==> src/rtl/sipo_frame_ctrl_if.sv <==
`default_nettype none
// ============================================================================
//  Module      : sipo_frame_ctrl_if
//  Description : Bundle of the frame controller's serial-side and word-side
//                signals.
//                master : drives the strobes and consumer ready, observes status
//                slave  : the frame controller itself
//  Ports       : start, bit_valid, serial_in, par_ready, overrun_clr (to slave)
//                par_out[WIDTH], par_valid, busy, overrun, parity_err (from slave)
//  Revision    : 1.0 - initial release
// ============================================================================
interface sipo_frame_ctrl_if #(
  parameter int WIDTH = 4
);
  logic             start;
  logic             bit_valid;
  logic             serial_in;
  logic             par_ready;
  logic             overrun_clr;
  logic [WIDTH-1:0] par_out;
  logic             par_valid;
  logic             busy;
  logic             overrun;
  logic             parity_err;

  modport master (
    output start, bit_valid, serial_in, par_ready, overrun_clr,
    input  par_out, par_valid, busy, overrun, parity_err
  );

  modport slave (
    input  start, bit_valid, serial_in, par_ready, overrun_clr,
    output par_out, par_valid, busy, overrun, parity_err
  );
endinterface
`default_nettype wire

==> src/rtl/sipo_frame_ctrl.sv <==
`default_nettype none
// ============================================================================
//  Module      : sipo_frame_ctrl
//  Description : Frame-level serial-to-parallel receive controller. Shifts
//                WIDTH bits (first bit ends up in the MSB) under a start /
//                bit strobe protocol, then hands the word to a one-entry
//                valid/ready output buffer. If the buffer is still occupied
//                the word is held in the shift stage and further bits are
//                dropped and flagged through the sticky overrun flag.
//  Option      : SIPO_FRAME_PARITY_EN - adds an even-parity bit after the data
//                bits; parity_err reports the check for the word in par_out.
//                When undefined, parity_err is tied low.
//  Ports       : clk        - clock, rising edge
//                reset      - asynchronous, active-high reset
//                bus.slave  - start/bit_valid/serial_in/par_ready/overrun_clr in,
//                             par_out/par_valid/busy/overrun/parity_err out
//  Revision    : 1.0 - initial release
// ============================================================================
module sipo_frame_ctrl #(
  parameter int WIDTH = 4
) (
  input  logic             clk,
  input  logic             reset,
  sipo_frame_ctrl_if.slave bus
);

  localparam int               CNT_W    = $clog2(WIDTH + 1);
  localparam logic [CNT_W-1:0] LAST_CNT = CNT_W'(WIDTH - 1);
  localparam logic [CNT_W-1:0] CNT_ONE  = CNT_W'(1);

  localparam logic [1:0] IDLE   = 2'd0;
  localparam logic [1:0] SHIFT  = 2'd1;
  localparam logic [1:0] FULL   = 2'd2;
`ifdef SIPO_FRAME_PARITY_EN
  localparam logic [1:0] PARITY = 2'd3;
`endif

  logic [1:0]       r_state;
  logic [WIDTH-1:0] r_shreg;
  logic [CNT_W-1:0] r_cnt;
  logic [WIDTH-1:0] r_par_out;
  logic             r_par_valid;
  logic             r_overrun;

  logic             w_drain;
  logic             w_buf_free;
  logic [WIDTH-1:0] w_next_shreg;
  logic             w_last_data;
  logic             w_load_new;
  logic             w_load_held;
  logic             w_load;
  logic [WIDTH-1:0] w_load_val;

  // Buffer is free if empty or being drained on this very edge.
  assign w_drain      = r_par_valid && bus.par_ready;
  assign w_buf_free   = !r_par_valid || bus.par_ready;
  assign w_next_shreg = {r_shreg[WIDTH-2:0], bus.serial_in};
  // A start in SHIFT wins over a coincident bit strobe.
  assign w_last_data  = (r_state == SHIFT) && !bus.start && bus.bit_valid &&
                        (r_cnt == LAST_CNT);
  assign w_load_held  = (r_state == FULL) && w_drain;
  assign w_load       = w_load_new || w_load_held;

`ifdef SIPO_FRAME_PARITY_EN
  logic w_par_taken;
  logic w_parity_bit;
  logic r_pbit;
  logic r_parity_err;

  assign w_par_taken  = (r_state == PARITY) && !bus.start && bus.bit_valid;
  assign w_load_new   = w_par_taken && w_buf_free;
  // Data bits are already complete in the shift stage by the parity phase.
  assign w_load_val   = r_shreg;
  assign w_parity_bit = (r_state == FULL) ? r_pbit : bus.serial_in;

  // Parity bit is remembered so a stalled word keeps its check result.
  always_ff @(posedge clk or posedge reset) begin
    if (reset) begin
      r_pbit       <= 1'b0;
      r_parity_err <= 1'b0;
    end else begin
      if (w_par_taken) begin
        r_pbit <= bus.serial_in;
      end
      if (w_load) begin
        r_parity_err <= (^r_shreg) ^ w_parity_bit;
      end
    end
  end

  assign bus.parity_err = r_parity_err;
`else
  assign w_load_new     = w_last_data && w_buf_free;
  assign w_load_val     = (r_state == FULL) ? r_shreg : w_next_shreg;
  assign bus.parity_err = 1'b0;
`endif

  always_ff @(posedge clk or posedge reset) begin
    if (reset) begin
      r_state     <= IDLE;
      r_shreg     <= '0;
      r_cnt       <= '0;
      r_par_out   <= '0;
      r_par_valid <= 1'b0;
      r_overrun   <= 1'b0;
    end else begin
      // Output buffer: a load on the drain edge keeps valid high (back-to-back).
      if (w_load) begin
        r_par_out   <= w_load_val;
        r_par_valid <= 1'b1;
      end else if (w_drain) begin
        r_par_valid <= 1'b0;
      end

      // Set has priority over clear.
      if ((r_state == FULL) && bus.bit_valid) begin
        r_overrun <= 1'b1;
      end else if (bus.overrun_clr) begin
        r_overrun <= 1'b0;
      end

      case (r_state)
        IDLE: begin
          if (bus.start) begin
            r_state <= SHIFT;
            r_shreg <= '0;
            r_cnt   <= '0;
          end
        end
        SHIFT: begin
          if (bus.start) begin
            r_shreg <= '0;
            r_cnt   <= '0;
          end else if (bus.bit_valid) begin
            r_shreg <= w_next_shreg;
            r_cnt   <= r_cnt + CNT_ONE;
            if (w_last_data) begin
`ifdef SIPO_FRAME_PARITY_EN
              r_state <= PARITY;
`else
              r_state <= w_buf_free ? IDLE : FULL;
`endif
            end
          end
        end
`ifdef SIPO_FRAME_PARITY_EN
        PARITY: begin
          if (bus.start) begin
            r_state <= SHIFT;
            r_shreg <= '0;
            r_cnt   <= '0;
          end else if (bus.bit_valid) begin
            r_state <= w_buf_free ? IDLE : FULL;
          end
        end
`endif
        FULL: begin
          if (w_drain) begin
            r_state <= IDLE;
          end
        end
        default: r_state <= IDLE;
      endcase
    end
  end

  assign bus.par_out   = r_par_out;
  assign bus.par_valid = r_par_valid;
  assign bus.busy      = (r_state != IDLE);
  assign bus.overrun   = r_overrun;

endmodule
`default_nettype wire
==> src/flat_wrapper.sv <==
// flat-port wrapper written by rule: the top's interface ports become plain ports
module sipo_frame_ctrl_flat 
#(
  parameter int WIDTH = 4
)
  (clk, reset, bus_start, bus_bit_valid, bus_serial_in, bus_par_ready, bus_overrun_clr, bus_par_out, bus_par_valid, bus_busy, bus_overrun, bus_parity_err);
  sipo_frame_ctrl_if #(.WIDTH(WIDTH)) bus_i ();
  input  logic clk;
  input  logic reset;
  input wire logic [$bits(bus_i.start)-1:0] bus_start;
  input wire logic [$bits(bus_i.bit_valid)-1:0] bus_bit_valid;
  input wire logic [$bits(bus_i.serial_in)-1:0] bus_serial_in;
  input wire logic [$bits(bus_i.par_ready)-1:0] bus_par_ready;
  input wire logic [$bits(bus_i.overrun_clr)-1:0] bus_overrun_clr;
  output wire logic [$bits(bus_i.par_out)-1:0] bus_par_out;
  output wire logic [$bits(bus_i.par_valid)-1:0] bus_par_valid;
  output wire logic [$bits(bus_i.busy)-1:0] bus_busy;
  output wire logic [$bits(bus_i.overrun)-1:0] bus_overrun;
  output wire logic [$bits(bus_i.parity_err)-1:0] bus_parity_err;
  assign bus_i.start = bus_start;
  assign bus_i.bit_valid = bus_bit_valid;
  assign bus_i.serial_in = bus_serial_in;
  assign bus_i.par_ready = bus_par_ready;
  assign bus_i.overrun_clr = bus_overrun_clr;
  assign bus_par_out = bus_i.par_out;
  assign bus_par_valid = bus_i.par_valid;
  assign bus_busy = bus_i.busy;
  assign bus_overrun = bus_i.overrun;
  assign bus_parity_err = bus_i.parity_err;
  sipo_frame_ctrl #(.WIDTH(WIDTH)) u_core (.clk(clk), .reset(reset), .bus(bus_i));
endmodule
==> config.mk <==
export PLATFORM = asap7
export DESIGN_NAME = sipo_frame_ctrl_flat
export DESIGN_NICKNAME = d
export VERILOG_FILES = /design/src/rtl/sipo_frame_ctrl_if.sv /design/src/rtl/sipo_frame_ctrl.sv /design/src/flat_wrapper.sv
export SDC_FILE = /design/constraint.sdc
export NUM_CORES = 1
export LEC_CHECK = 0
export BUFFER_PORTS_ARGS = -buffer_cell BUFx4_ASAP7_75t_R
export CAP_MARGIN = 15
export CORE_UTILIZATION = 54
export CORNER = TC
export DETAILED_ROUTE_END_ITERATION = 16
export PLACE_DENSITY = 0.9
export SETUP_SLACK_MARGIN = 40.0
export SLEW_MARGIN = 20
export SYNTH_ARGS = -nofsm -noshare
export SYNTH_HDL_FRONTEND = slang
export SYNTH_SLANG_ARGS = --single-unit
==> constraint.sdc <==
# times in ps, capacitances in fF
create_clock -name clk -period 280 [get_ports clk]
set_input_delay 28 -clock clk [delete_from_list [all_inputs] [get_ports clk]]
set_output_delay 28 -clock clk [all_outputs]
set_load 2 [all_outputs]
==> impl_metrics.tcl, run 1 <==
set metrics [dict create \
    ys_top_cells_by_count "15 x DFFASRHQNx1, 14 x INVx1, 7 x NAND2x1, 6 x OAI22x1, 5 x AO21x1" \
    r2r_start "u_core.r_state[1]$_DFFE_PP0P_" \
    clockBufferDepth 2 \
    multiInputGateArea_um2 4.403 \
    wl_um 188 \
    synthTopCellsByArea "DFFASRHQNx1 51%, OAI22x1 7.9%, INVx1 5.5%" \
    vias 781 \
    area_delta_synth_final_pct 29.88 \
    ff2ff_path_depth 6 \
    swShare_pct 32.16 \
    finClkSkew_ps 3.138 \
    synthSimpleGateAreaFrac_pct 12.45 \
    grt_setup_unrepaired "no" \
    leakage_nw 10.16 \
    placementRows 16 \
    hold_slack_ps 9.073 \
    finalNonFillerCells 139 \
    critPathRequiredTime_ps 320 \
    wl_m4_um 17 \
    max_freq_mhz 4283 \
    wl_m2_um 64 \
    crit_start "u_core.r_state[1]$_DFFE_PP0P_" \
    avgRoutedWirePerCell_um 1.353 \
    grtUsageTotal_pct 6.270 \
    period_minus_slack_ps 233.5 \
    synth.distinct_cells 22 \
    intPower_mw 0.1286 \
    grt_pass1_vias 746 \
    seq_power_share_pct 40.7 \
    cts_setup_buffers 0 \
    criticalPathCategory "register to register" \
    tns_ps 0 \
    synth_warnings 1 \
    r2r_slack_ps 47 \
    drive_above_1_share_pct 34.58 \
    cts_tree "done" \
    setup_viol 0 \
    worstPathArrival_ps 274 \
    hold_viol 0 \
    pin_count 15 \
    syn_area_per_cell_um2 0.1483 \
    n_fill_cell 105 \
    pwr_density_cell_nw_per_um2 13120 \
    endpoint "u_core.bus.par_out[2]$_DFFE_PP0P_" \
    hp-class "input pin to register" \
    place_hpwl_um 145.4 \
    netlist_area_um2 11.13 \
    crit_path_start_kind "register" \
    die-area_um2 42.75 \
    fp.coreArea_um2 19.36 \
    via_per_inst 5.619 \
    numPortBuffers 13 \
    synthAdderAreaFrac_pct 0 \
    tightestPinTransition_ps 124.9 \
    relSlewSlack_pct 60.98 \
    insertion_delay_ps 44 \
    ys_seq_area_share_pct 51.11 \
    synth_compound_area_share_pct 27.13 \
    holdBufCountCts 1 \
    grt_pass1_wl_um 325 \
    slew_viol_final 0 \
    synth_top_area_share_pct 51.11 \
    drtPass1Iterations 2 \
    crit_path_max_fanout 6 \
    m3_length_um 91 \
    critPathCaptureType "register" \
    async_flop_share_pct 100.0 \
    final_antenna_net_count 0 \
    yosys.area_share.xor_xnor_pct 0 \
    initial_utilization_pct 57.46 \
    die_w_um 6.538 \
    power.share.combinational_pct 34.6 \
    synth-seq-cells 15 \
    grt-ovfl-total 0 \
    drc 0 \
    fin_nets 115 \
    synth.largest_area_cell "DFFASRHQNx1" \
    gp_congestion 0.4661 \
    drv_cap 0 \
    cts_buffers 3 \
    clkTransAtPathRegs_ps 27 \
    synth_most_common_cell "DFFASRHQNx1" \
    die_h_um 6.538 \
    power_frac_clock_pct 24.6 \
    h-tree-depth 1 \
    r2r_end "u_core.bus.par_out[2]$_DFFE_PP0P_" \
    post_cts_resized 0 \
    post-route-period-util_pct 83.38 \
    ff_latch_area_um2 5.686 \
    syn_inst 75 \
    ys.flop_type "DFFASRHQNx1" \
    drt_iter0_drc 7 \
    cts_root_buf "BUFx2" \
    grt_max_degree 16 \
    ir_drop_mv 4.534 \
    clock_sinks 15 \
    outcome "finished clean" \
    synth_comb_area_leader "compound AO/OA/AOI/OAI gates" \
    n_antenna_cell 0 \
    dp.cells 134 \
    p_switching_mw 0.06098 \
]
[final cells by class]
type	count	area share, %
Tie cell	16	4.844
Multi-Input combinational cell	40	30.47
Sequential cell	15	39.35
Inverter	16	5.045
Tap cell	32	6.458
Timing Repair Buffer	16	10.90
Clock buffer	4	2.926
[cells in the final DEF, fill, tap and decap left out, drive strengths merged]
master and n:
BUF 20, NAND2 8, INV 16, AOI21 1
OAI22 6, OAI21 2, AND3 1, AND2 2
DFFASRHQN 15, AO21 5, AO22 3, OR2 2
OR4 1, NOR2 1, AOI22 1, TIELO 1
OA21 3, TIEHI 15, OA211 4
[critical path: stages, from the launching register on]
cell and delay [ps]:
DFFASRHQNx1 78, INVx2 20, NAND2x1 29, BUFx3 31
NAND2x1 9, OA211x2 35, AO22x2 27
[per-stage QoR]
step / power [mW] / utilization (%) / setup slack, ps / cell area, um2
final: 0.1896 / 74.62 / 46.54 / 14.45
after detailed placement: 0.1447 / 72.06 / 49.11 / 13.95
after global routing: 0.1978 / 74.62 / 40.63 / 14.45
after CTS: 0.1909 / 74.62 / 48.40 / 14.45
after global placement: 0.1439 / 72.06 / 53.35 / 13.95
after floorplan: 0.1218 / - / 39.76 / 11.74
[logic make-up (layout without fill, tap and decap cells)]
group | count (synthesis) | in the layout
DFF | 15 | 15
buffers and inverters | 18 | 36
other | 2 | 16
and+or+nand+nor | 15 | 15
AOI/OAI and AO/OA | 25 | 25
[worst min path at each step]
| stage | depth (start not counted) | startpoint | to | slack (ps) |
|---|---|---|---|---|
| after floorplan | 1 | bus_overrun_clr | u_core.bus.overrun$_DFFE_PP0P_ | 23 |
| after global placement | 2 | bus_overrun_clr | u_core.bus.overrun$_DFFE_PP0P_ | 46 |
| after detailed placement | 2 | bus_overrun_clr | u_core.bus.overrun$_DFFE_PP0P_ | 46 |
| after CTS | 3 | bus_overrun_clr | u_core.bus.overrun$_DFFE_PP0P_ | 9 |
| after global routing | 3 | bus_overrun_clr | u_core.bus.overrun$_DFFE_PP0P_ | 7 |
| final | 3 | bus_bit_valid | u_core.bus.overrun$_DFFE_PP0P_ | 9 |
[state kept, by name, indices dropped and copies added, names as in the netlist]
register	cells
u_core.r_cnt	3
u_core.r_state	2
u_core.r_shreg	4
u_core.bus.overrun	1
u_core.bus.par_valid	1
u_core.bus.par_out	4
[per-layer routing]
layer / vias up / GRT usage (%) / share of wire [%]
M6: 0 / 0 / 0
M3: 48 / 11.76 / 48
M4: 13 / 2.200 / 9.0
M5: 0 / 4.611 / 8.5
M1: 294 / - / -
M2: 426 / 12.45 / 34
M7: - / 0 / 0
[power by group through the flow]
| stage | sequential, mW | clock, mW | combinational (mW) |
|---|---|---|---|
| 2_1_floorplan | 0.0776 | 0 | 0.0442 |
| 3_3_place_gp | 0.0787 | 0 | 0.0652 |
| 3_5_place_dp | 0.0790 | 0 | 0.0657 |
| 4_1_cts | 0.0774 | 0.0472 | 0.0663 |
| 5_1_grt | 0.0784 | 0.0503 | 0.0691 |
| 6_report | 0.0772 | 0.0467 | 0.0657 |
No activity file was read; power rests on OpenSTA's default activity.
==> run 2, diff against run 1 <==
--- a/config.mk
+++ b/config.mk
@@ -5,12 +5,14 @@
 export SDC_FILE = /design/constraint.sdc
 export NUM_CORES = 1
 export LEC_CHECK = 0
+export ABC_AREA = 1
 export BUFFER_PORTS_ARGS = -buffer_cell BUFx4_ASAP7_75t_R
 export CAP_MARGIN = 15
-export CORE_UTILIZATION = 54
+export CORE_ASPECT_RATIO = 1.5
+export CORE_UTILIZATION = 51
 export CORNER = TC
 export DETAILED_ROUTE_END_ITERATION = 16
-export PLACE_DENSITY = 0.9
+export PLACE_DENSITY = 0.88
 export SETUP_SLACK_MARGIN = 40.0
 export SLEW_MARGIN = 20
 export SYNTH_ARGS = -nofsm -noshare
==> constraint.sdc (replaced) <==
# times in ps, capacitances in fF
create_clock -name clk -period 200 [get_ports clk]
set_input_delay 20 -clock clk [delete_from_list [all_inputs] [get_ports clk]]
set_output_delay 20 -clock clk [all_outputs]
set_load 2 [all_outputs]
==> run 2 against run 1 <==
  * The run now ends with negative setup slack unresolved
  * First-iteration DRC count grew 110%
  * Sequential power is 36% higher
  * Critical path depth grew 1
  * Flip-flop and latch count is the same
  * Maximum frequency up 6.7%
  * Critical path type unchanged
  * Critical endpoint is now u_core.bus.par_out[1]$_DFFE_PP0P_
==> impl_metrics.tcl, run 2 <==
set metrics [dict create \
    placed_cell_area_um2 17.64 \
    final_cell_mix "22 x BUFx3, 15 x DFFASRHQNx1, 15 x TIEHIx1, 13 x INVx1, 12 x OAI21x1" \
    leakage_nw 17.02 \
    swShare_pct 39.41 \
    via_per_inst 4.835 \
    syn_area_per_cell_um2 0.1458 \
    fin_util_pct 76.28 \
    hold_viol 0 \
    drt_iter0_drc 15 \
    slew_viol_final 0 \
    drtPass1Iterations 2 \
    insertion_delay_ps 42 \
    fin_nets 156 \
    hp-class "input pin to register" \
    seq_power_share_pct 30.3 \
    r2r_end "u_core.bus.par_out[1]$_DFFE_PP0P_" \
    finClkSkew_ps 2.961 \
    m3_length_um 137 \
    p_switching_mw 0.1366 \
    final_common_cell "BUFx3" \
    clockBufferDepth 2 \
    grt_max_degree 16 \
    pwr_density_cell_nw_per_um2 17590 \
    pin_count 15 \
    die-area_um2 52.02 \
    criticalPathCategory "register to register" \
    wl_m2_um 76 \
    drv_cap 0 \
    final_antenna_net_count 0 \
    hp-start "bus_overrun_clr" \
    setup_slack_ps -18.77 \
    die_w_um 6.232 \
    vias 938 \
    setup_viol 15 \
    cts_root_buf "BUFx2" \
    power.share.combinational_pct 56.2 \
    numPortBuffers 13 \
    r2r_slack_ps -19 \
    h-tree-depth 1 \
    crit_path_max_fanout 5 \
    initial_utilization_pct 53.08 \
    intPower_mw 0.2100 \
    synth.distinct_cells 25 \
    outcome "complete, but fails checks" \
    cts_tree "done" \
    violations "negative setup slack" \
    ys.flop_type "DFFASRHQNx1" \
    ff2ff_path_depth 7 \
    clkTransAtPathRegs_ps 25 \
    synth.largest_area_cell "DFFASRHQNx1" \
    grt_pass1_wl_um 398 \
    syn_inst 94 \
    place_hpwl_um 185.8 \
    relSlewSlack_pct 60.90 \
    tns_ps -175.0 \
    ir_drop_mv 9.209 \
    wl_um 236 \
    worstPathArrival_ps 244 \
    synthTopCellsByArea "DFFASRHQNx1 41%, OAI21x1 10%, NAND2x2 6.4%" \
    critPathCaptureType "register" \
    async_flop_share_pct 100.0 \
    hold_end "u_core.bus.overrun$_DFFE_PP0P_" \
    post-route-period-util_pct 109.4 \
    netlist_area_um2 13.71 \
    clock_sinks 15 \
    drc 0 \
    fp.coreArea_um2 25.82 \
    synth_warnings 1 \
    whs_path_depth 3 \
    finalNonFillerCells 194 \
    period_minus_slack_ps 218.8 \
    dp.cells 176 \
    crit_path_start_kind "register" \
    tightestPinTransition_ps 125.1 \
    grt_pass1_vias 981 \
    avgRoutedWirePerCell_um 1.216 \
    area_delta_synth_final_pct 43.73 \
    grt_setup_unrepaired "yes" \
    wl_m4_um 11 \
    cts_buffers 3 \
    total_power_mw 0.3466 \
    grt-ovfl-total 0 \
    grtUsageTotal_pct 6.255 \
    design_area_um2 19.70 \
    die_h_um 8.348 \
    n_antenna_cell 0 \
    power_frac_clock_pct 13.5 \
    drive_above_1_share_pct 46.62 \
    synth-seq-cells 15 \
    synth_top_area_share_pct 41.49 \
    max_freq_mhz 4571 \
    ys_top_cells_by_count "15 x DFFASRHQNx1, 15 x INVx1, 12 x OAI21x1, 9 x NAND2x1, 6 x NAND2x2" \
    critPathRequiredTime_ps 226 \
    placementRows 23 \
    gp_congestion 0.4930 \
    r2r_start "u_core.r_state[1]$_DFFE_PP0P_" \
    ys_seq_area_share_pct 41.49 \
]
-- run 2: cell count changes in the layout (fill, tap and decap cells not counted), moves of 6 or more --
cell / before / now
BUFx4f: 0 / 6
BUFx4: 13 / 6
BUFx3: 2 / 22
NAND2x2: 1 / 8
OAI21x1: 2 / 12
-- run 2: metal layers --
layer | track usage, % | part of all wire (%)
M2 | 11.06 | 32
M3 | 14.23 | 58
M4 | 1.990 | 4.7
M5 | 2.801 | 3.8
M6 | 0 | 0
M7 | 0 | 0
-- run 2: metrics by stage --
| stage | hold WS (ps) | setup WS, ps |
|---|---|---|
| after floorplan | 15.69 | -29.57 |
| after global placement | 38.60 | -15.77 |
| after detailed placement | 38.91 | -19.86 |
| after CTS | 2.231 | -20.13 |
| after global routing | 1.257 | -27.25 |
| final | 3.817 | -18.77 |
-- run 2: critical path, cell delays in order, from the launching register on --
cell and delay (ps):
DFFASRHQNx1 77, INVx5 17, NOR2x2 15, NAND2x2 20
INVx3 9, AOI21x1 28, OAI21x1 21, NAND2x2 12
-- run 2: what timing repair did --
item / in CTS / in global routing
setup buffers: 9 / 4
gates resized for setup: 12 / 7
pin swaps: 5 / 1
endpoints found under the setup margin: 22 / 22
hold endpoints to repair: 1 / 0
hold buffers: 1 / 0
-- run 2: power groups by stage --
| stage | clock network, mW | logic, mW | registers, mW |
|---|---|---|---|
| 6_report | 0.0468 | 0.195 | 0.105 |
| 3_3_place_gp | 0 | 0.145 | 0.106 |
| 5_1_grt | 0.0503 | 0.204 | 0.106 |
| 4_1_cts | 0.0483 | 0.176 | 0.104 |
| 3_5_place_dp | 0 | 0.148 | 0.107 |
| 2_1_floorplan | 0 | 0.113 | 0.104 |
-- run 2: final cells by class --
class | count | area (um2)
Clock buffer | 4 | 0.2916
Fill cell | 117 | 6.124
Inverter | 19 | 1.006
Multi-Input combinational cell | 55 | 6.780
Sequential cell | 15 | 5.686
Tap cell | 46 | 1.341
Tie cell | 16 | 0.6998
Timing Repair Buffer | 39 | 3.893
-- run 2: worst max path at each step --
stage	start	to	slack, ps
4_1_cts	u_core.r_state[1]$_DFFE_PP0P_	u_core.bus.par_out[1]$_DFFE_PP0P_	-20
6_report	u_core.r_state[1]$_DFFE_PP0P_	u_core.bus.par_out[1]$_DFFE_PP0P_	-19
3_3_place_gp	u_core.r_state[1]$_DFFE_PP0P_	u_core.bus.par_out[1]$_DFFE_PP0P_	-16
3_5_place_dp	u_core.r_state[1]$_DFFE_PP0P_	u_core.bus.par_out[1]$_DFFE_PP0P_	-20
2_1_floorplan	u_core.r_state[1]$_DFFE_PP0P_	u_core.bus.par_out[0]$_DFFE_PP0P_	-30
5_1_grt	u_core.r_state[1]$_DFFE_PP0P_	u_core.bus.par_out[0]$_DFFE_PP0P_	-27
-- run 2: logic make-up (layout without fill, tap and decap cells) --
kind of cell    count (synthesis)  in the layout  synth area share (%)
compound gates                 26             26                 22.87
buf+inv                        22             62                 10.43
flops                          15             15                 41.49
other cells                     2             16                0.6383
simple gates                   29             29                 24.57
==> run 3, diff against run 2 <==
==> constraint.sdc (replaced) <==
# times in ps, capacitances in fF
create_clock -name clk -period 200 [get_ports clk]
set_input_delay 20 -clock clk [delete_from_list [all_inputs] [get_ports clk]]
set_output_delay 20 -clock clk [all_outputs]
set_load 0.5 [all_outputs]
==> run 3 against run 2 <==
  * The flow still finishes with violations (negative setup slack)
  * Clock skew grew 0.055 ps
  * Critical path type unchanged
  * Core utilization is 0.34 points lower
  * Clock-buffer cell count unchanged
  * Die area unchanged
  * Clock power increased by 2%
  * Via count increased by 0.43%
  * Sequential share of layout area is 0.13 points higher
  * Hold slack got worse by 1.2 ps
  * Total power is 3.1% lower
  * Critical path depth unchanged
  * Highest routed layer unchanged
  * Non-clock buffer count shrank 1
==> impl_metrics.tcl, run 3 (synthesis gave the netlist of run 2 again) <==
set metrics [dict create \
    grt_pass1_wl_um 398 \
    initial_utilization_pct 53.08 \
    hold_viol 0 \
    fp.coreArea_um2 25.82 \
    gp_congestion 0.4930 \
    crit_start "u_core.r_state[1]$_DFFE_PP0P_" \
    grt_pass1_vias 981 \
    hp-start "bus_overrun_clr" \
    clock_sinks 15 \
    clkTransAtPathRegs_ps 26 \
    die_h_um 8.348 \
    outcome "complete, but fails checks" \
    drive_above_1_share_pct 46.26 \
    relSlewSlack_pct 61.12 \
    setup_viol 15 \
    place_hpwl_um 185.8 \
    violations "negative setup slack" \
    vias 942 \
    cpPeakStageDelay_ps 77 \
    insertion_delay_ps 43 \
    pwr_density_cell_nw_per_um2 17130 \
    h-tree-depth 1 \
    drtPass1Iterations 3 \
    total_power_mw 0.3359 \
    setup_slack_ps -18.96 \
    whs_path_depth 3 \
    clockBufferDepth 2 \
    finClkSkew_ps 3.016 \
    cp_slowest_cell "DFFASRHQNx1" \
    final_common_cell "BUFx3" \
    cts_buffers 3 \
    critPathCaptureType "register" \
    hp-class "input pin to register" \
    crit_path_max_fanout 5 \
    drv_cap 0 \
    tightestPinTransition_ps 124.4 \
    crit_path_start_kind "register" \
    r2r_start "u_core.r_state[1]$_DFFE_PP0P_" \
    slew_viol_final 0 \
    via_per_inst 4.881 \
    final_antenna_net_count 0 \
    drt_iter0_drc 6 \
    n_fill_cell 120 \
    cts_root_buf "BUFx2" \
    wl_um 236 \
    placed_cell_area_um2 17.64 \
    placementRows 23 \
    grt-ovfl-total 0 \
    leakage_nw 16.90 \
    hold_slack_ps 2.631 \
    pin_count 15 \
    path_common_cell "NAND2x2" \
    final_cell_mix "21 x BUFx3, 15 x DFFASRHQNx1, 15 x TIEHIx1, 13 x INVx1, 12 x OAI21x1" \
    path_cells "INVx5 > NOR2x2 > NAND2x2 > INVx3 > AOI21x1 > OAI21x1 > NAND2x2" \
    die-area_um2 52.02 \
    worstPathArrival_ps 245 \
    max_freq_mhz 4567 \
    drc 0 \
    criticalPathCategory "register to register" \
    period_minus_slack_ps 219.0 \
    design_area_um2 19.61 \
    grtUsageTotal_pct 6.255 \
    ff2ff_path_depth 7 \
    post-route-period-util_pct 109.5 \
    grt_setup_unrepaired "yes" \
    n_antenna_cell 0 \
    critPathRequiredTime_ps 226 \
    die_w_um 6.232 \
    numPortBuffers 13 \
    cts_tree "done" \
    avgRoutedWirePerCell_um 1.223 \
    ir_drop_mv 8.857 \
    grt_max_degree 16 \
    area_delta_synth_final_pct 43.09 \
    fin_nets 155 \
]
[run 3: repair_timing]
action                                 in CTS  in global routing
setup buffers                               9                  3
setup endpoints to repair                  22                 22
hold buffers                                1                  0
gates resized for setup                    12                  7
endpoints found under the hold margin       1                  0
pin swaps                                   6                  2
[run 3: worst paths after layout]
| path | end | slack (ps) |
|---|---|---|
| max | u_core.bus.par_out[1]$_DFFE_PP0P_ | -19 |
| min | u_core.bus.overrun$_DFFE_PP0P_ | 3 |
| max reg2reg | u_core.bus.par_out[1]$_DFFE_PP0P_ | -19 |
| min in group asynchronous | u_core.bus.overrun$_DFFE_PP0P_ | 9 |
| min reg2reg | u_core.bus.overrun$_DFFE_PP0P_ | 71 |
| max in group asynchronous | u_core.bus.par_out[1]$_DFFE_PP0P_ | 165 |
[run 3: per-stage QoR]
| step | setup TNS (ps) | setup WS, ps | utilization (%) | std cells |
|---|---|---|---|---|
| 6_report | -173.5 | -18.96 | 75.95 | 193 |
| 5_1_grt | -264.3 | -27.47 | 75.95 | 193 |
| 4_1_cts | -139.5 | -20.13 | 74.14 | 190 |
| 3_5_place_dp | -160.1 | -19.86 | 68.32 | 176 |
| 3_3_place_gp | -126.2 | -15.77 | 68.32 | 176 |
| 2_1_floorplan | -128.4 | -29.57 | - | 108 |
[run 3: power breakdown]
part | total, mW | internal, mW | leakage, nW | switching [mW]
clock network | 0.0476 | 0.0203 | 0.273 | 0.0272
logic | 0.183 | 0.0963 | 14.4 | 0.0871
registers | 0.105 | 0.0895 | 2.27 | 0.0154
[run 3: critical path, delay by kind of cell, from the launching register on]
kind,cells,cell delay [ps]
AO/OA/AOI/OAI,2,49
buffers and inverters,2,27
flip-flops,1,77
AND/OR/NAND/NOR,3,48
[run 3: area by class of cell]
type	instances	area, um2	share of cell area, %
Timing Repair Buffer	38	3.805	19.41
Inverter	19	1.006	5.130
Clock buffer	4	0.2916	1.487
Multi-Input combinational cell	55	6.780	34.57
Tap cell	46	1.341	6.840
Tie cell	16	0.6998	3.569
Sequential cell	15	5.686	29.00
[run 3: per-layer routing]
| layer | vias up | GRT usage, % | wire length [um] |
|---|---|---|---|
| M1 | 385 | - | - |
| M2 | 510 | 11.06 | 74 |
| M3 | 36 | 14.23 | 140 |
| M4 | 11 | 1.990 | 11 |
| M5 | 0 | 2.801 | 10 |
| M6 | 0 | 0 | 0 |
| M7 | - | 0 | 0 |
